## config.mk

```make
export PLATFORM = asap7
export DESIGN_NAME = peb_datamux_flat
export DESIGN_NICKNAME = d
export VERILOG_FILES = /design/src/rtl/peb_datamux_if.sv /design/src/rtl/peb_datamux.sv /design/src/flat_wrapper.sv
export SDC_FILE = /design/constraint.sdc
export NUM_CORES = 1
export LEC_CHECK = 0
export BUFFER_PORTS_ARGS = -buffer_cell BUFx2_ASAP7_75t_R
export CORE_MARGIN = 2.5
export CORE_UTILIZATION = 40
export CORNER = TC
export DETAILED_ROUTE_END_ITERATION = 10
export GPL_ROUTABILITY_DRIVEN = 0
export PLACE_DENSITY = 0.68
export SLEW_MARGIN = 30
export SYNTH_ARGS = -nofsm -noshare
export SYNTH_HDL_FRONTEND = slang
export SYNTH_SLANG_ARGS = --single-unit
export TNS_END_PERCENT = 20
```

## constraint.sdc

```tcl
# times in ps, capacitances in fF
create_clock -name clk -period 530 [get_ports clk]
set_input_delay 79.5 -clock clk [delete_from_list [all_inputs] [get_ports clk]]
set_output_delay 79.5 -clock clk [all_outputs]
set_load 3 [all_outputs]
```

## src/rtl/peb_datamux_if.sv

```systemverilog
// Bus bundle between the TMS9900 CPU memory bus, the 16-to-8 data multiplexer
// and the 8-bit PEB expansion bus. The slave modport is the multiplexer itself;
// the master modport is the environment (CPU plus PEB cards).
interface peb_datamux_if;
    // CPU side
    logic [0:14] cpu_a;
    logic [0:15] cpu_d;
    logic [0:15] cpu_q;
    logic        cpu_q_select;
    logic        cpu_memen;
    logic        cpu_we;
    logic        cpu_ready;
    // PEB side
    logic [0:15] peb_a;
    logic [0:7]  peb_d;
    logic [0:7]  peb_q;
    logic        peb_q_select;
    logic        peb_memen;
    logic        peb_we;
    logic        peb_ready;

    modport master (
        output cpu_a, cpu_d, cpu_memen, cpu_we,
        output peb_q, peb_q_select, peb_ready,
        input  cpu_q, cpu_q_select, cpu_ready,
        input  peb_a, peb_d, peb_memen, peb_we
    );

    modport slave (
        input  cpu_a, cpu_d, cpu_memen, cpu_we,
        input  peb_q, peb_q_select, peb_ready,
        output cpu_q, cpu_q_select, cpu_ready,
        output peb_a, peb_d, peb_memen, peb_we
    );
endinterface

```

## src/rtl/peb_datamux.sv

```systemverilog
// 16-to-8-bit data multiplexer between the TMS9900 CPU bus and the PEB bus.
// A CPU word access is split into two PEB byte accesses (odd byte first, then
// even byte), each followed by a wait phase of at least WAIT_STATES cycles that
// the card can stretch with peb_ready. Read bytes are assembled into cpu_q and
// cpu_ready pulses for one cycle when the word is done. All outputs are flops.
module peb_datamux #(
    parameter int unsigned WAIT_STATES = 4,
    parameter logic [7:0]  FLOAT_BYTE  = 8'hFF
) (
    input  logic          clk,
    input  logic          reset,
    peb_datamux_if.slave  bus
);

    typedef enum logic [2:0] {
        ST_IDLE      = 3'd0,
        ST_ODD_ACC   = 3'd1,
        ST_ODD_WAIT  = 3'd2,
        ST_EVEN_ACC  = 3'd3,
        ST_EVEN_WAIT = 3'd4,
        ST_DONE      = 3'd5,
        ST_HOLD      = 3'd6
    } state_e;

    // Counter load value; legal WAIT_STATES range 1..15 fits in four bits.
    localparam logic [3:0] WAIT_LOAD = 4'(WAIT_STATES);

    state_e      state_d,        state_q;
    logic [3:0]  cnt_d,          cnt_q;
    logic [0:14] a_d,            a_q;
    logic [0:15] d_d,            d_q;
    logic        we_d,           we_q;
    logic [0:7]  lo_d,           lo_q;
    logic        lo_sel_d,       lo_sel_q;
    logic [0:15] cpu_q_d,        cpu_q_q;
    logic        cpu_q_select_d, cpu_q_select_q;
    logic        cpu_ready_d,    cpu_ready_q;
    logic [0:15] peb_a_d,        peb_a_q;
    logic [0:7]  peb_d_d,        peb_d_q;
    logic        peb_memen_d,    peb_memen_q;
    logic        peb_we_d,       peb_we_q;

    logic        wait_done_s;
    logic [3:0]  cnt_dec_s;
    logic [0:7]  rd_byte_s;

    // Wait-phase exit test, saturating counter decrement and floating-bus read byte.
    always_comb begin
        wait_done_s = (cnt_q <= 4'd1) && bus.peb_ready;
        if (cnt_q == 4'd0) begin
            cnt_dec_s = 4'd0;
        end else begin
            cnt_dec_s = cnt_q - 4'd1;
        end
        if (bus.peb_q_select) begin
            rd_byte_s = bus.peb_q;
        end else begin
            rd_byte_s = FLOAT_BYTE;
        end
    end

    // Next-state and next-output logic; outputs are computed one cycle ahead so
    // that every bus output comes straight from a flop.
    always_comb begin
        state_d        = state_q;
        cnt_d          = cnt_q;
        a_d            = a_q;
        d_d            = d_q;
        we_d           = we_q;
        lo_d           = lo_q;
        lo_sel_d       = lo_sel_q;
        cpu_q_d        = cpu_q_q;
        cpu_q_select_d = cpu_q_select_q;
        cpu_ready_d    = 1'b0;
        peb_a_d        = peb_a_q;
        peb_d_d        = peb_d_q;
        peb_memen_d    = 1'b0;
        peb_we_d       = 1'b0;

        case (state_q)
            ST_IDLE: begin
                if (bus.cpu_memen) begin
                    // Capture the whole request so later CPU bus changes are ignored.
                    a_d         = bus.cpu_a;
                    d_d         = bus.cpu_d;
                    we_d        = bus.cpu_we;
                    peb_a_d     = {bus.cpu_a, 1'b1};
                    peb_d_d     = bus.cpu_d[8:15];
                    peb_memen_d = 1'b1;
                    peb_we_d    = bus.cpu_we;
                    state_d     = ST_ODD_ACC;
                end else begin
                    state_d = ST_IDLE;
                end
            end

            ST_ODD_ACC: begin
                cnt_d   = WAIT_LOAD;
                state_d = ST_ODD_WAIT;
            end

            ST_ODD_WAIT: begin
                if (wait_done_s) begin
                    if (!we_q) begin
                        lo_d     = rd_byte_s;
                        lo_sel_d = bus.peb_q_select;
                    end else begin
                        lo_d     = lo_q;
                        lo_sel_d = lo_sel_q;
                    end
                    peb_a_d     = {a_q, 1'b0};
                    peb_d_d     = d_q[0:7];
                    peb_memen_d = 1'b1;
                    peb_we_d    = we_q;
                    state_d     = ST_EVEN_ACC;
                end else begin
                    cnt_d = cnt_dec_s;
                end
            end

            ST_EVEN_ACC: begin
                cnt_d   = WAIT_LOAD;
                state_d = ST_EVEN_WAIT;
            end

            ST_EVEN_WAIT: begin
                if (wait_done_s) begin
                    // The even byte goes straight into the upper half of the word.
                    if (!we_q) begin
                        cpu_q_d        = {rd_byte_s, lo_q};
                        cpu_q_select_d = bus.peb_q_select | lo_sel_q;
                    end else begin
                        cpu_q_d        = cpu_q_q;
                        cpu_q_select_d = cpu_q_select_q;
                    end
                    cpu_ready_d = 1'b1;
                    state_d     = ST_DONE;
                end else begin
                    cnt_d = cnt_dec_s;
                end
            end

            ST_DONE: begin
                state_d = ST_HOLD;
            end

            ST_HOLD: begin
                // One transaction per memen assertion: wait for the CPU to let go.
                if (!bus.cpu_memen) begin
                    state_d = ST_IDLE;
                end else begin
                    state_d = ST_HOLD;
                end
            end

            default: begin
                state_d = ST_IDLE;
            end
        endcase
    end

    // State and output registers with synchronous reset taking priority.
    always_ff @(posedge clk) begin
        if (reset) begin
            state_q        <= ST_IDLE;
            cnt_q          <= 4'd0;
            a_q            <= 15'd0;
            d_q            <= 16'd0;
            we_q           <= 1'b0;
            lo_q           <= 8'd0;
            lo_sel_q       <= 1'b0;
            cpu_q_q        <= 16'd0;
            cpu_q_select_q <= 1'b0;
            cpu_ready_q    <= 1'b0;
            peb_a_q        <= 16'd0;
            peb_d_q        <= 8'd0;
            peb_memen_q    <= 1'b0;
            peb_we_q       <= 1'b0;
        end else begin
            state_q        <= state_d;
            cnt_q          <= cnt_d;
            a_q            <= a_d;
            d_q            <= d_d;
            we_q           <= we_d;
            lo_q           <= lo_d;
            lo_sel_q       <= lo_sel_d;
            cpu_q_q        <= cpu_q_d;
            cpu_q_select_q <= cpu_q_select_d;
            cpu_ready_q    <= cpu_ready_d;
            peb_a_q        <= peb_a_d;
            peb_d_q        <= peb_d_d;
            peb_memen_q    <= peb_memen_d;
            peb_we_q       <= peb_we_d;
        end
    end

    assign bus.cpu_q        = cpu_q_q;
    assign bus.cpu_q_select = cpu_q_select_q;
    assign bus.cpu_ready    = cpu_ready_q;
    assign bus.peb_a        = peb_a_q;
    assign bus.peb_d        = peb_d_q;
    assign bus.peb_memen    = peb_memen_q;
    assign bus.peb_we       = peb_we_q;

endmodule

```

## src/flat_wrapper.sv

```systemverilog
// flat-port wrapper written by rule: the top's interface ports become plain ports
module peb_datamux_flat 
#(
    parameter int unsigned WAIT_STATES = 4,
    parameter logic [7:0]  FLOAT_BYTE  = 8'hFF
)
  (clk, reset, bus_cpu_a, bus_cpu_d, bus_cpu_memen, bus_cpu_we, bus_peb_q, bus_peb_q_select, bus_peb_ready, bus_cpu_q, bus_cpu_q_select, bus_cpu_ready, bus_peb_a, bus_peb_d, bus_peb_memen, bus_peb_we);
  peb_datamux_if bus_i ();
  input  logic clk;
  input  logic reset;
  input wire logic [$bits(bus_i.cpu_a)-1:0] bus_cpu_a;
  input wire logic [$bits(bus_i.cpu_d)-1:0] bus_cpu_d;
  input wire logic [$bits(bus_i.cpu_memen)-1:0] bus_cpu_memen;
  input wire logic [$bits(bus_i.cpu_we)-1:0] bus_cpu_we;
  input wire logic [$bits(bus_i.peb_q)-1:0] bus_peb_q;
  input wire logic [$bits(bus_i.peb_q_select)-1:0] bus_peb_q_select;
  input wire logic [$bits(bus_i.peb_ready)-1:0] bus_peb_ready;
  output wire logic [$bits(bus_i.cpu_q)-1:0] bus_cpu_q;
  output wire logic [$bits(bus_i.cpu_q_select)-1:0] bus_cpu_q_select;
  output wire logic [$bits(bus_i.cpu_ready)-1:0] bus_cpu_ready;
  output wire logic [$bits(bus_i.peb_a)-1:0] bus_peb_a;
  output wire logic [$bits(bus_i.peb_d)-1:0] bus_peb_d;
  output wire logic [$bits(bus_i.peb_memen)-1:0] bus_peb_memen;
  output wire logic [$bits(bus_i.peb_we)-1:0] bus_peb_we;
  assign bus_i.cpu_a = bus_cpu_a;
  assign bus_i.cpu_d = bus_cpu_d;
  assign bus_i.cpu_memen = bus_cpu_memen;
  assign bus_i.cpu_we = bus_cpu_we;
  assign bus_i.peb_q = bus_peb_q;
  assign bus_i.peb_q_select = bus_peb_q_select;
  assign bus_i.peb_ready = bus_peb_ready;
  assign bus_cpu_q = bus_i.cpu_q;
  assign bus_cpu_q_select = bus_i.cpu_q_select;
  assign bus_cpu_ready = bus_i.cpu_ready;
  assign bus_peb_a = bus_i.peb_a;
  assign bus_peb_d = bus_i.peb_d;
  assign bus_peb_memen = bus_i.peb_memen;
  assign bus_peb_we = bus_i.peb_we;
  peb_datamux #(.WAIT_STATES(WAIT_STATES), .FLOAT_BYTE(FLOAT_BYTE)) u_core (.clk(clk), .reset(reset), .bus(bus_i));
endmodule
```

## asap7_excerpts/config.mk

```make
# From asap7/config.mk (excerpt)
# A value set with ?= is a default, which the design's own settings replace.
export DONT_USE_CELLS          = *x1p*_ASAP7* *xp*_ASAP7*
export DONT_USE_CELLS          += SDF* ICG*
export PLACE_DENSITY ?= 0.60
export MIN_ROUTING_LAYER       ?= M2
export MIN_CLK_ROUTING_LAYER   ?= M4
export MAX_ROUTING_LAYER       ?= M7
```

## asap7_excerpts/tech.lef

```lef
# From asap7/lef/asap7_tech_1x_201209.lef (excerpt)
LAYER M2
  TYPE ROUTING ;
  DIRECTION HORIZONTAL ;
  WIDTH 0.018 ;
  PITCH 0.045 0.036 ;
END M2
LAYER M3
  TYPE ROUTING ;
  DIRECTION VERTICAL ;
  PITCH 0.036 ;
  WIDTH 0.018 ;
END M3
LAYER M4
  TYPE ROUTING ;
  DIRECTION HORIZONTAL ;
  PITCH 0.048 ;
  WIDTH 0.024 ;
END M4
LAYER M5
  TYPE ROUTING ;
  DIRECTION VERTICAL ;
  PITCH 0.048 ;
  WIDTH 0.024 ;
END M5
LAYER M6
  TYPE ROUTING ;
  DIRECTION HORIZONTAL ;
  PITCH 0.064 ;
  WIDTH 0.032 ;
END M6
LAYER M7
  TYPE ROUTING ;
  DIRECTION VERTICAL ;
  PITCH 0.064 ;
  WIDTH 0.032 ;
  TYPE ROUTING ;
  DIRECTION VERTICAL ;
END M7
# From asap7/lef/asap7sc7p5t_28_R_1x_220121a.lef (excerpt)
SITE asap7sc7p5t
  CLASS CORE ;
  SIZE 0.054 BY 0.270 ;
END asap7sc7p5t
```

## asap7_excerpts/setRC.tcl

```tcl
# From asap7/setRC.tcl (excerpt)
# kohm/um and fF/um, for estimates until the routed wires are extracted.
set_layer_rc -layer M2 -resistance 4.62311E-02 -capacitance 1.84542E-01
set_layer_rc -layer M3 -resistance 3.63251E-02 -capacitance 1.53955E-01
set_layer_rc -layer M4 -resistance 2.03083E-02 -capacitance 1.89434E-01
set_layer_rc -layer M5 -resistance 1.93005E-02 -capacitance 1.71593E-01
set_layer_rc -layer M6 -resistance 1.18619E-02 -capacitance 1.76146E-01
set_layer_rc -layer M7 -resistance 1.25311E-02 -capacitance 1.47030E-01
set_wire_rc -signal -resistance 3.23151E-02 -capacitance 1.73323E-01
set_wire_rc -clock -resistance 5.13971E-02 -capacitance 1.44549E-01
```

## asap7_excerpts/cells.lib

```liberty
/* Parts of the Liberty data used for synthesis and timing (excerpt, values as in the source).
   Cells: for some kinds of gate, the type with the most instances after synthesis of run 1. It also
   covers part of the worst setup path after layout of run 1. Delay tables are given for some arcs
   of that path, cut to the rows and columns near its slews and loads. Where several tables fit an
   arc's edges, the slowest sets its delay; tables that set no delay on this path are left out. All
   files have the units and conditions of the first. Everything else is left out. */
/* asap7/lib/NLDM/asap7sc7p5t_AO_RVT_TT_nldm_211120.lib.gz */
library (asap7sc7p5t_AO_RVT_TT_nldm_211120) {
  delay_model : table_lookup;
  capacitive_load_unit (1,ff);
  leakage_power_unit : "1pW";
  time_unit : "1ps";
  voltage_unit : "1V";
  nom_temperature : 25;
  nom_voltage : 0.7;
  operating_conditions (PVT_0P7V_25C) {
    process : 1;
    temperature : 25;
    voltage : 0.7;
  }
  lu_table_template (delay_template_7x7_x1) {
    variable_1 : input_net_transition;
    variable_2 : total_output_net_capacitance;
  }
  cell (AO31x2_ASAP7_75t_R) {
    area : 0.23328;
    pin (Y) {
      direction : output;
      function : "(A1 * A2 * A3) + (B)";
      max_capacitance : 92.16;
      timing () {
        related_pin : "B";
        timing_sense : positive_unate;
        timing_type : combinational;
        when : "(A1 * A2 * !A3)";
        cell_rise (delay_template_7x7_x1) {
          index_1 ("20, 40, 80, 160");
          index_2 ("11.52, 23.04, 46.08, 92.16");
          values ( \
            "50.6507, 73.6628, 119.332, 210.517", \
            "57.1325, 80.0991, 125.744, 216.96", \
            "67.2196, 90.31, 135.951, 227.187", \
            "81.9125, 105.101, 150.949, 242.083" \
          );
        }
      }
    }
    pin (A1) {
      direction : input;
      capacitance : 1.10756;
    }
    pin (A2) {
      direction : input;
      capacitance : 1.03094;
    }
    pin (A3) {
      direction : input;
      capacitance : 1.02065;
    }
    pin (B) {
      direction : input;
      capacitance : 0.911775;
    }
  }
}
/* asap7/lib/NLDM/asap7sc7p5t_INVBUF_RVT_TT_nldm_220122.lib.gz */
library (asap7sc7p5t_INVBUF_RVT_TT_nldm_211120) {
  lu_table_template (delay_template_7x7_x1) {
    variable_1 : input_net_transition;
    variable_2 : total_output_net_capacitance;
  }
  cell (BUFx3_ASAP7_75t_R) {
    area : 0.08748;
    pin (Y) {
      direction : output;
      function : "A";
      max_capacitance : 92.16;
      timing () {
        related_pin : "A";
        timing_sense : positive_unate;
        timing_type : combinational;
        cell_rise (delay_template_7x7_x1) {
          index_1 ("10, 20, 40");
          index_2 ("11.52, 23.04");
          values ( \
            "31.6066, 46.9681", \
            "34.7612, 50.1283", \
            "40.228, 55.5787" \
          );
        }
      }
    }
    pin (A) {
      direction : input;
      capacitance : 0.62959;
    }
  }
  cell (INVx1_ASAP7_75t_R) {
    area : 0.04374;
    leakage_power () {
      value : 51.1588;
    }
    pin (Y) {
      direction : output;
      function : "!A";
      max_capacitance : 46.08;
    }
    pin (A) {
      direction : input;
      capacitance : 0.619928;
    }
  }
}
/* asap7/lib/NLDM/asap7sc7p5t_OA_RVT_TT_nldm_211120.lib.gz */
library (asap7sc7p5t_OA_RVT_TT_nldm_211120) {
  cell (OA211x2_ASAP7_75t_R) {
    area : 0.11664;
    leakage_power () {
      value : 158.446;
    }
    pin (Y) {
      direction : output;
      function : "(A1 * B * C) + (A2 * B * C)";
      max_capacitance : 92.16;
    }
    pin (A1) {
      direction : input;
      capacitance : 0.488092;
    }
    pin (A2) {
      direction : input;
      capacitance : 0.516908;
    }
    pin (B) {
      direction : input;
      capacitance : 0.393812;
    }
    pin (C) {
      direction : input;
      capacitance : 0.404454;
    }
  }
}
/* asap7/lib/NLDM/asap7sc7p5t_SEQ_RVT_TT_nldm_220123.lib */
library (asap7sc7p5t_SEQ_RVT_TT_nldm_220123) {
  lu_table_template (delay_template_7x7) {
    variable_1 : input_net_transition;
    variable_2 : total_output_net_capacitance;
  }
  cell (DFFHQNx1_ASAP7_75t_R) {
    area : 0.2916;
    leakage_power () {
      value : 229.737;
    }
    pin (QN) {
      direction : output;
      function : "IQN";
      max_capacitance : 46.08;
      timing () {
        related_pin : "CLK";
        timing_sense : non_unate;
        timing_type : rising_edge;
        cell_rise (delay_template_7x7) {
          index_1 ("20, 40");
          index_2 ("5.76, 11.52");
          values ( \
            "77.9935, 101.628", \
            "83.3979, 107.046" \
          );
        }
      }
    }
    pin (CLK) {
      direction : input;
      capacitance : 0.474736;
    }
    pin (D) {
      direction : input;
      capacitance : 0.558822;
    }
    ff (IQN,IQNN) {
      clocked_on : "CLK";
      next_state : "!D";
    }
  }
}
/* asap7/lib/NLDM/asap7sc7p5t_SIMPLE_RVT_TT_nldm_211120.lib.gz */
library (asap7sc7p5t_SIMPLE_RVT_TT_nldm_211120) {
  lu_table_template (delay_template_7x7_x1) {
    variable_1 : input_net_transition;
    variable_2 : total_output_net_capacitance;
  }
  cell (AND4x1_ASAP7_75t_R) {
    area : 0.10206;
    pin (Y) {
      direction : output;
      function : "(A * B * C * D)";
      max_capacitance : 46.08;
      timing () {
        related_pin : "B";
        timing_sense : positive_unate;
        timing_type : combinational;
        cell_rise (delay_template_7x7_x1) {
          index_1 ("80, 160");
          index_2 ("0.72, 1.44, 2.88");
          values ( \
            "42.0412, 46.3338, 53.5603", \
            "51.1618, 55.6198, 62.8849" \
          );
        }
      }
    }
    pin (A) {
      direction : input;
      capacitance : 0.59462;
    }
    pin (B) {
      direction : input;
      capacitance : 0.552521;
    }
    pin (C) {
      direction : input;
      capacitance : 0.549304;
    }
    pin (D) {
      direction : input;
      capacitance : 0.567779;
    }
  }
  cell (OR2x2_ASAP7_75t_R) {
    area : 0.08748;
    leakage_power () {
      value : 150.186;
    }
    pin (Y) {
      direction : output;
      function : "(A) + (B)";
      max_capacitance : 92.16;
    }
    pin (A) {
      direction : input;
      capacitance : 0.506717;
    }
    pin (B) {
      direction : input;
      capacitance : 0.520764;
    }
  }
}
```

* Word level (Yosys, flattened, before mapping)
Cells that the tools add are included.
Cells by class: add/subtract/negate cells 1, magnitude comparators 1, equality and inequality tests 10, muxes and demuxes 21, bitwise operators 3, reduce and logical (&&, ||, !) cells 14
Operators with widths (number):
- 2-to-1 mux 16 bit | 2
- case mux 16 bit (2 select lines) | 1
- 2-to-1 mux 8 bit | 3
- case mux 3 bit (7 select lines) | 1
- case mux 8 bit (2 select lines) | 1
- equality test 3 bit, second input constant | 3
- 2-to-1 mux 3 bit | 3
- AND reduction 3 bit | 3
- 2-to-1 mux 4 bit | 2
- case mux 4 bit (2 select lines) | 1
- equality test 3 x 2 -> 1 bit, second input constant | 2
- AND reduction 2 bit | 3
- OR reduction 2 bit | 3
- 2-to-1 mux 1 bit | 5
- <= comparator 4 x 1 -> 1 bit, second input constant | 1
- logical NOT 4 bit | 1
- inequality test 2 x 1 -> 1 bit, second input constant | 2
- inequality test 2 bit, second input constant | 2
- case mux 1 bit (2 select lines) | 2
- nonzero test 2 bit | 2
- subtractor 4 x 1 -> 4 bit, second input constant | 1
- equality test 3 x 1 -> 1 bit, second input constant | 1
- logical NOT 3 bit | 1
- NOT 1 bit | 2
- other kinds (2) | 2
Word-level totals: bits in registers 92, bits of input ports 45

* Logic depth before layout (Yosys ltp)
Gate-level depths: netlist of run 1.
depth in word-level cells 4, depth in mapped cells 8, gate-level depth less buffers 4

* Least setup slack after synthesis of run 1
Ideal clock, no wire load.
kind input-to-reg, start point input bus_cpu_memen, end point register u_core.peb_a_q (netlist bit u_core.bus.peb_a[4]), library setup time 18.0 ps, arrival 236.9 ps, slack 275.2 ps, stages on the path 6, buffers on the path 2, cells stage by stage AND4x1 BUFx6f AO31x2 BUFx4f OA211x2 OA21x2
On the way: cells in the longest elaborated chain, start to end 2
Ends and longest elaborated chain:
- from (decl) | RTL line flat_wrapper.sv:13 | input wire logic [$bits(bus_i.cpu_memen)-1:0] bus_cpu_memen;
- inequality test 2 bit (no line)
- AND reduction 3 bit (no line)
- to (signal assigned) | RTL line peb_datamux.sv:190 | peb_a_q <= peb_a_d;
- to (decl) | RTL line peb_datamux.sv:38 | logic [0:15] peb_a_d, peb_a_q;
Every way passes these cells. A chain may end at the register's enable or synchronous reset.

* Worst setup path after layout of run 1
start point register u_core.state_q[0], end point register u_core.peb_d_q (netlist bit u_core.bus.peb_d[4])
On the way: cells in the longest elaborated chain, start to end 3, elaborated cells on any way between the ends 7, those cells by class 3 x eq/ne; 1 x mux; 3 x reduce/logical
Ends and longest elaborated chain:
- from (decl) | RTL line peb_datamux.sv:28 | state_e state_d, state_q;
- from (signal assigned) | RTL line peb_datamux.sv:180 | state_q <= state_d;
- equality test 3 x 2 -> 1 bit / logical NOT 3 bit (equally long branches) | RTL line peb_datamux.sv:80 | case (state_q)
- inequality test 2 x 1 -> 1 bit (no line), or another cell as far along
- AND reduction 3 bit (no line)
- to (signal assigned) | RTL line peb_datamux.sv:191 | peb_d_q <= peb_d_d;
- to (decl) | RTL line peb_datamux.sv:39 | logic [0:7] peb_d_d, peb_d_q;
Several ways; a longest one is shown, not always the timed one.

* Cells and area after synthesis of run 1, for the excerpt's cell types
Instances and area:
- INVx1 | number 85, area of all instances 3.718 sq um
- DFFHQNx1 | number 84, area of all instances 24.494 sq um
- OA211x2 | number 67, area of all instances 7.815 sq um
- OR2x2 | number 32, area of all instances 2.799 sq um
- AND4x1 | number 12, area of all instances 1.225 sq um
- BUFx3 | number 3, area of all instances 0.262 sq um
- AO31x2 | number 1, area of all instances 0.233 sq um
- types not in the excerpt (19) | number 167, area of all instances 16.388 sq um
- total | number 451, area of all instances 56.935 sq um

* Slew, load and delay along the final worst setup path of run 1
Loads are pin plus wire capacitance. Wire resistance can move a delay away from a plain table lookup.
Launch: kind reg-to-reg, clock arrival at the launching flip-flop 64.7 ps
Arc by arc:
- DFFHQNx1 | pins CLK to QN, edge in and out rise to rise, input wire delay 0.0 ps, input slew 27.0 ps, load capacitance 9.66 fF, arc delay 95.4 ps
- AND4x1 | pins B to Y, edge in and out rise to rise, input wire delay 0.9 ps, input slew 97.6 ps, load capacitance 0.72 fF, arc delay 44.0 ps
- BUFx3 | pins A to Y, edge in and out rise to rise, input wire delay 0.1 ps, input slew 16.0 ps, load capacitance 20.52 fF, arc delay 42.6 ps
- AO31x2 | pins B to Y, edge in and out rise to rise, input wire delay 0.6 ps, input slew 69.7 ps, load capacitance 32.18 fF, arc delay 99.1 ps
- OR2x2 | pins B to Y, edge in and out rise to rise, input wire delay 16.1 ps, input slew 165.5 ps, load capacitance 0.60 fF, arc delay 44.6 ps
- OA211x2 | pins B to Y, edge in and out rise to rise, input wire delay 0.1 ps, input slew 13.0 ps, load capacitance 0.60 fF, arc delay 26.5 ps
End of the path: arrival 434.6 ps, required time 583.6 ps, slack 149.0 ps

==> impl_metrics.csv, run 1 <==
group,metric,value,unit
critical_path,r2r_end,"u_core.bus.peb_d[4]",
power,p_leak,0.05747,uW
timing,hold_violations,0,
yosys,ys_seq_area_share,43.02,%
yosys,synth-seq-cells,84,
clock_network,cts_hold_buf,0,
timing,fin_crit,381.0,ps
critical_path,cp_data_arrival_time,435,ps
drt,drt_wl_total,1263,um
place,dp_cells,594,
global_route,grt_pass1_vias,3743,
clock_network,cts_max_level,3,
yosys,synthCells,451,
timing,fin_tns_setup,0,ps
drt,drcViolationCount,0,
critical_path,cp.depth,5,
min_path,worstHoldPathType,"primary input to register",
die,io_pins,89,
place,placed_cell_area,62.83,um^2
critical_path,crit_path_max_incr_delay,99,ps
yosys,syn_avg_cell_area,0.1262,um^2
timing,hold_ws,42.57,ps
yosys,synth_area_leaders,"DFFHQNx1, OA211x2, INVx1",
clock_network,cts_buffer_depth,2,
drt,viasPerCell,6.712,
yosys,yosysMostFrequentCell,"INVx1",
global_route,track_usage,5.321,%
finish,drive_gt1_share,46.96,%
place,port_buffers,88,
timing,setup-violations-final,0,
timing,slew_headroom,39.56,%
yosys,synthArstFlopShare,0,%
critical_path,cp_top_family,"compound AO/OA/AOI/OAI gates",
critical_path,cp_slowest_cell,"AO31x2",
timing,fin_crit_sh,71.89,%
global_route,grt_max_degree,72,
die,core,137.9,um^2
yosys,yosys_most_used_dff,"DFFHQNx1",
clock_network,clk_latency,65,ps
die,row_count,43,
timing,max_freq,2.625,GHz
critical_path,start_kind,"register",
clock_network,numClockSinks,84,
timing,rsz0062_at_grt,"no",
global_route,grt_pass1_wl,1936,um
die,die_w,16.93,um
power,pwr_density_cell,6821,nW/um^2
finish,ff_latch_area,24.49,um^2
power,ir_drop,1798,uV
drt,first_pass_iters,4,
yosys,syn-num-nets,496,
drt,final_antenna_net_count,0,
timing,clock_skew,3.930,ps
critical_path,r2r-start,"u_core.state_q[0]",
clock_network,cts_tree,"done",
yosys,synth.distinct_cells,26,
finish,num-nets-final,566,
finish,instances_no_fill,612,
global_route,gr-total-overflow,0,
critical_path,criticalPathCategory,"register to register",
yosys,synth_warnings,1,
clock_network,clk_pin_slew,28,ps
drt,drtIter0Drc,107,
power,power,443.6,uW
critical_path,crit_path_end_kind,"register",
run,cap_violations,0,
die,initial_core_util,41.28,%
critical_path,required,584,ps
critical_path,r2r_slack,149,ps
finish,fillers,758,
die,die_y,16.93,um
finish,fin_area,65.04,um^2
clock_network,cts_buffers,9,
place,dp_hpwl,904.9,um
finish,diodes,0,
clock_network,cts_setup_buffers,0,
critical_path,critPathMaxFanout,39,
clock_network,clockRootBuffer,"BUFx4",
yosys,synth_area,56.94,um^2
die,dieArea,286.6,um^2
yosys,yosys-top-cells-count,"INVx1, DFFHQNx1, OA211x2, OR2x2, OA21x2",
yosys,synth_top_area_share,43.02,%
critical_path,crit_start,"u_core.state_q[0]",
finish,multi_input_area,25.34,um^2
drt,avgRoutedWirePerCell,2.064,um
critical_path,critPathBufInv,1,
timing,worstMarginPinSlew,193.4,ps
critical_path,reg2reg_depth,5,
finish,area_growth,14.24,%
clock_network,post_cts_resized,0,
yosys,synth_top_cell_by_area,"DFFHQNx1",
critical_path,endpoint,"u_core.bus.peb_d[4]",
drt,vias,4108,
timing,drv_slew,0,
critical_path,crit_chain,"AND4x1 -> BUFx3 -> AO31x2 -> OR2x2 -> OA211x2",
run_status,status,"finished, final reports clean",
[report_power, final]
part           internal, uW  switching, uW  total [uW]
combinational          55.2           53.5         109
sequential              210           9.47         220
clock                  45.0           70.2         115
total                   310            133         444
[final cells by class]
cell class / count / area share [%]
Sequential cell: 84 / 37.66
Clock buffer: 10 / 1.726
Inverter: 86 / 5.851
Timing Repair Buffer: 93 / 11.07
Multi-Input combinational cell: 247 / 38.96
Tap cell: 86 / 3.856
Clock inverter: 6 / 0.8742
[per-layer routing]
metal,GRT usage (%),wire [um]
M2,11.20,467
M3,9.454,549
M4,2.156,132
M5,3.506,113
M6,0,0
M7,0,0
[logic make-up (layout without fill, tap and decap cells)]
family	Yosys count	count (layout)	share of synthesized area [%]
AO/OA/AOI/OAI	120	120	24.46
XOR/XNOR	1	1	0.2817
buffers and inverters	120	195	12.47
flip-flops	84	84	43.02
AND/OR/NAND/NOR	126	126	19.77
[through the flow]
step	util, %	setup WS [ps]
after floorplan	-	275.2
after global placement	45.55	162.4
after detailed placement	45.55	153.8
after CTS	46.78	156.1
after global routing	47.16	132.9
final	47.16	149.0
[placed cells by master (no fill, tap or decap), types with 6 or more instances in the layout]
| master | count |
|---|---|
| BUFx2 | 88 |
| INVx1 | 84 |
| DFFHQNx1 | 84 |
| OA211x2 | 67 |
| OR2x2 | 32 |
| OA21x2 | 28 |
| OR3x1 | 25 |
| NOR2x1 | 25 |
| NAND2x1 | 16 |
| AND4x1 | 12 |
| AO21x1 | 11 |
| BUFx4 | 9 |
| AND3x1 | 8 |
| AOI211x1 | 8 |
| AND2x2 | 6 |
[worst min path at each step]
| stage | from | to | slack [ps] | depth (start not counted) |
|---|---|---|---|---|
| final | bus_cpu_d[11] | u_core.d_q[4] | 43 | 2 |
| after global routing | bus_cpu_d[11] | u_core.d_q[4] | 37 | 2 |
| after CTS | bus_cpu_d[10] | u_core.d_q[5] | 41 | 2 |
| after detailed placement | u_core.lo_q[1] | u_core.lo_q[1] | 58 | 1 |
| after global placement | u_core.lo_q[2] | u_core.lo_q[2] | 59 | 1 |
| after floorplan | u_core.lo_q[0] | u_core.lo_q[0] | 57 | 1 |
[worst reg2reg max path, stage by stage, from the launching register on]
cell	delay, ps
DFFHQNx1	95
AND4x1	45
BUFx3	43
AO31x2	100
OR2x2	61
OA211x2	27
[flip-flops by register name (all words and copies together), names as in the netlist, 3 cells and up]
register          cells
u_core.a_q           15
u_core.bus.cpu_q     16
u_core.bus.peb_a     16
u_core.bus.peb_d      8
u_core.cnt_q          4
u_core.d_q            8
u_core.lo_q           8
u_core.state_q        3
(Power assumes the default switching activity.)
==> run 2, diff against run 1 <==
Settings changed: ABC_AREA set to 1, PLACE_DENSITY 0.68 to 0.7.
Clock period 530 ps to 310 ps, I/O delays scaled along.
==> impl_metrics.csv, run 2 <==
group,metric,value,unit
run_status,status,"finished, final reports clean",
yosys,synthArstFlopShare,0,%
die,core,149.6,um^2
finish,final_common_cell,"BUFx2",
critical_path,criticalPathCategory,"register to register",
timing,fin_crit,288.9,ps
die,dieArea,301.5,um^2
yosys,synth_area,61.16,um^2
global_route,gr-total-overflow,0,
yosys,synth_fa_ha_area_share,0,%
critical_path,required,362,ps
yosys,syn-num-nets,504,
die,io_pins,89,
clock_network,clk_pin_slew,27,ps
timing,max_freq,3.461,GHz
yosys,synth_warnings,1,
finish,diodes,0,
timing,setup-violations-final,0,
yosys,synth_top_area_share,40.05,%
finish,area_growth,15.11,%
global_route,grt_pass1_wl,1825,um
critical_path,cp_data_arrival_time,341,ps
drt,viasPerCell,5.904,
timing,hold_ws,4.640,ps
yosys,yosysMostFrequentCell,"DFFHQNx1",
yosys,yosys_most_used_dff,"DFFHQNx1",
drt,avgRoutedWirePerCell,1.782,um
critical_path,reg2reg_depth,6,
critical_path,start_kind,"register",
drt,final_antenna_net_count,0,
yosys,synth.distinct_cells,27,
yosys,ys_seq_area_share,40.05,%
power,p_leak,0.05792,uW
timing,drv_slew,0,
die,die_w,17.37,um
yosys,synth_comb_area_leader,"compound AO/OA/AOI/OAI gates",
global_route,grt_max_degree,48,
clock_network,clockRootBuffer,"BUFx4",
power,pwr_density_cell,13600,nW/um^2
clock_network,clk_latency,63,ps
timing,rsz0062_at_grt,"no",
timing,slew_headroom,65.73,%
drt,first_pass_iters,4,
timing,fin_tns_setup,0,ps
yosys,syn_avg_cell_area,0.1333,um^2
place,dp_hpwl,874.2,um
clock_network,cts_buffer_depth,2,
die,initial_core_util,40.89,%
clock_network,cts_buffers,9,
drt,drcViolationCount,0,
clock_network,cts_max_level,3,
drt,vias,3814,
finish,drive_gt1_share,35.43,%
timing,hold_violations,0,
drt,drt_wl_total,1151,um
yosys,synthCells,459,
place,port_buffers,88,
min_path,worstHoldPathType,"primary input to register",
yosys,synth-seq-cells,84,
die,die_y,17.37,um
critical_path,critPathMaxFanout,47,
global_route,grt_pass1_vias,3724,
drt,drtIter0Drc,55,
timing,worstMarginPinSlew,109.7,ps
clock_network,cts_tree,"done",
yosys,synth_top_cell_by_area,"DFFHQNx1",
timing,fin_crit_sh,93.21,%
yosys,synth_area_leaders,"DFFHQNx1, AOI21x1, OAI21x1",
min_path,min_delay_path_depth,2,
yosys,synth_xor_area_share,0.2622,%
timing,clock_skew,3.622,ps
power,ir_drop,3013,uV
global_route,track_usage,4.721,%
finish,num-nets-final,596,
yosys,synth_compound_area_share,29.30,%
yosys,synth-simple-area-share,19.14,%
yosys,yosys-top-cells-count,"DFFHQNx1, INVx1, AOI21x1, OAI21x1, NOR2x1",
finish,fillers,781,
clock_network,numClockSinks,84,
die,row_count,45,
critical_path,crit_path_end_kind,"register",
clock_network,cts_hold_buf,2,
clock_network,post_cts_resized,0,
run,cap_violations,0,
finish,final_cell_mix,"BUFx2, DFFHQNx1, INVx1",
clock_network,cts_setup_buffers,0,
run 2: cell types whose count changed in the layout (fill, tap and decap cells not counted), sizes merged, moves of 4 or more:
cell	previous run	this run
AND3	8	3
AND4	12	0
AO21	11	26
AOI21	2	57
AOI211	8	0
BUF	103	126
INV	92	67
NAND2	16	36
NAND3	0	4
NOR2	25	58
OA211	67	1
OAI21	0	53
OR2	32	8
OR3	25	2
run 2: kinds of logic after synthesis:
kind of cell    after synthesis
compound gates              162
simple gates                116
buf+inv                      96
flops                        84
xor+xnor                      1
run 2: area by class of cell:
class / instances / area [um^2] / share of cell area [%]
Tap cell: 90 / 2.624 / 3.727
Timing Repair Buffer: 111 / 8.515 / 12.09
Sequential cell: 84 / 24.49 / 34.79
Clock inverter: 1 / 0.1021 / 0.1450
Inverter: 66 / 2.945 / 4.183
Clock buffer: 15 / 1.939 / 2.754
Multi-Input combinational cell: 279 / 29.79 / 42.31
run 2: through the flow:
step                std cells  power (uW)  setup slack [ps]  utilization (%)  cell area [um^2]
finish                    646       957.7             21.05            47.07             70.41
global route              646       992.9             14.09            47.07             70.41
CTS                       634       964.4             34.64            46.48             69.53
detailed placement        616       744.2             32.91            45.02             67.35
global placement          616       739.9             37.38            45.02             67.35
floorplan                 459       718.5             60.80                -             61.16
run 2: critical path, stage by stage (launching register included):
cell	delay, ps
DFFHQNx1	86
NAND2x2	30
NOR2x2	28
AOI21x1	19
BUFx6f	31
AO21x2	48
NOR2x2	10
run 2: path summary, 6_finish.rpt:
path	from	endpoint	slack, ps
setup reg to reg	u_core.state_q[0]	u_core.bus.peb_a[10]	21
setup / recovery	u_core.state_q[0]	u_core.bus.peb_a[10]	21
hold / removal	bus_cpu_a[0]	u_core.a_q[14]	5
hold reg to reg	u_core.lo_q[5]	u_core.lo_q[5]	52
run 2: per-layer routing:
| layer | routed length (um) | part of all wire [%] | track usage, % | vias to the layer above |
|---|---|---|---|---|
| M5 | 66 | 5.7 | 2.148 | 0 |
| M3 | 489 | 42 | 8.193 | 155 |
| M1 | - | - | - | 1639 |
| M6 | 0 | 0 | 0 | 0 |
| M4 | 136 | 12 | 3.240 | 51 |
| M7 | 0 | 0 | 0 | - |
| M2 | 458 | 40 | 9.756 | 1969 |
run 2: power breakdown:
part           switching [uW]  internal, uW  leakage (uW)
Sequential               35.5           391        0.0188
Clock                     110           118       0.00263
Combinational             181           122        0.0365
==> run 3, diff against run 2 <==
Settings changed: ABC_AREA 1 to not set, PLACE_DENSITY 0.7 to 0.71.
==> impl_metrics.csv, run 3 (synthesis gave the netlist of run 1 again) <==
group,metric,value,unit
clock_network,cts_buffers,9,
run,cap_violations,0,
finish,fin_util,47.52,%
drt,avgRoutedWirePerCell,2.011,um
critical_path,cp_top_family,"simple AND/OR/NAND/NOR gates",
critical_path,cp_data_arrival_time,330,ps
timing,max_freq,3.668,GHz
place,port_buffers,88,
timing,hold_ws,12.02,ps
critical_path,critPathMaxFanout,25,
drt,drcViolationCount,0,
drt,drtIter0Drc,88,
finish,diodes,0,
critical_path,crit_path_end_kind,"register",
finish,multi_input_area,25.34,um^2
drt,final_antenna_net_count,0,
timing,clock_skew,4.198,ps
clock_network,clk_latency,63,ps
power,power,746.5,uW
finish,final_cell_mix,"BUFx2, INVx1, DFFHQNx1",
critical_path,required,367,ps
finish,num-nets-final,575,
timing,fin_crit,272.6,ps
critical_path,crit_chain,"BUFx3 -> NAND2x1 -> OR5x1 -> BUFx6f -> OR3x1 -> OA211x2",
timing,rsz0062_at_grt,"no",
finish,area_growth,15.11,%
power,power_frac_comb,25.8,%
critical_path,crit_start,"u_core.state_q[1]",
drt,m2Wirelength,446,um
timing,fin_crit_sh,87.94,%
timing,worstMarginPinSlew,130.7,ps
power,clock_power_share,24.2,%
drt,m3_length,582,um
critical_path,cp_slowest_cell,"DFFHQNx1",
timing,setup-violations-final,0,
clock_network,clockRootBuffer,"BUFx4",
global_route,grt_max_degree,59,
min_path,hold_start,"bus_cpu_d[8]",
place,dp_hpwl,925.1,um
place,dp_cells,605,
timing,slew_headroom,59.16,%
run_status,status,"finished, final reports clean",
power,p_seq_share,50.0,%
min_path,worstHoldPathType,"primary input to register",
drt,first_pass_iters,4,
clock_network,cts_max_level,3,
die,dieArea,286.6,um^2
clock_network,cts_setup_buffers,0,
die,io_pins,89,
die,die_y,16.93,um
clock_network,cts_hold_buf,0,
critical_path,r2r_slack,37,ps
clock_network,cts_tree,"done",
finish,instances_no_fill,621,
drt,drt_wl_total,1249,um
die,die_w,16.93,um
critical_path,critPathBufInv,2,
clock_network,clk_pin_slew,25,ps
global_route,grt_pass1_wl,1932,um
timing,drv_slew,0,
power,switching_share,28.25,%
critical_path,r2r-start,"u_core.state_q[1]",
power,pwr_density_cell,11390,nW/um^2
critical_path,criticalPathCategory,"register to register",
power,p_leak,0.05842,uW
drt,viasPerCell,6.527,
timing,fin_tns_setup,0,ps
global_route,track_usage,5.245,%
global_route,gr-total-overflow,0,
timing,hold_violations,0,
die,row_count,43,
finish,final_common_cell,"BUFx2",
clock_network,post_cts_resized,0,
finish,fillers,742,
die,core,137.9,um^2
critical_path,start_kind,"register",
finish,drive_gt1_share,47.85,%
die,initial_core_util,41.28,%
clock_network,cts_buffer_depth,2,
critical_path,crit_path_max_incr_delay,70,ps
drt,wl_m4,106,um
power,intPower,535.6,uW
power,ir_drop,2706,uV
clock_network,numClockSinks,84,
global_route,grt_pass1_vias,3843,
finish,ff_latch_area,24.49,um^2
drt,vias,4053,
power,power_switching,210.9,uW
run 3: cell type report:
class / instances / share of cell area (%)
repair buffers: 102 / 12.01
flip-flops and latches: 84 / 37.37
clock buffers: 15 / 2.202
multi-input cells: 247 / 38.67
inverters: 86 / 5.806
clock inverters: 1 / 0.1112
well taps: 86 / 3.826
run 3: power by group through the flow:
stage          logic (uW)  registers [uW]  clock network [uW]
3_3_place_gp          193             387                   0
2_1_floorplan         162             384                   0
3_5_place_dp          194             387                   0
5_1_grt               203             374                 194
6_report              193             373                 181
4_1_cts               195             373                 184
run 3: routing by layer:
layer,track usage (%),vias up,part of all wire (%)
M7,0,-,0
M6,0,0,0
M5,3.124,0,9.1
M4,1.744,78,8.5
M3,10.15,220,47
M2,10.69,2096,36
M1,-,1659,-
run 3: final timing paths:
check,depth (start not counted),end
worst max-delay path,6,u_core.bus.cpu_q[7]
worst min-delay path,2,u_core.d_q[7]
worst max register to register,6,u_core.bus.cpu_q[7]
worst min register to register,1,u_core.lo_q[0]
run 3: per-stage QoR:
| step | area, um^2 | setup slack, ps |
|---|---|---|
| after detailed placement | 64.02 | 44.85 |
| after global routing | 65.54 | 30.81 |
| after CTS | 65.54 | 41.44 |
| after global placement | 64.02 | 46.64 |
| after floorplan | 56.93 | 63.60 |
| final | 65.54 | 37.38 |
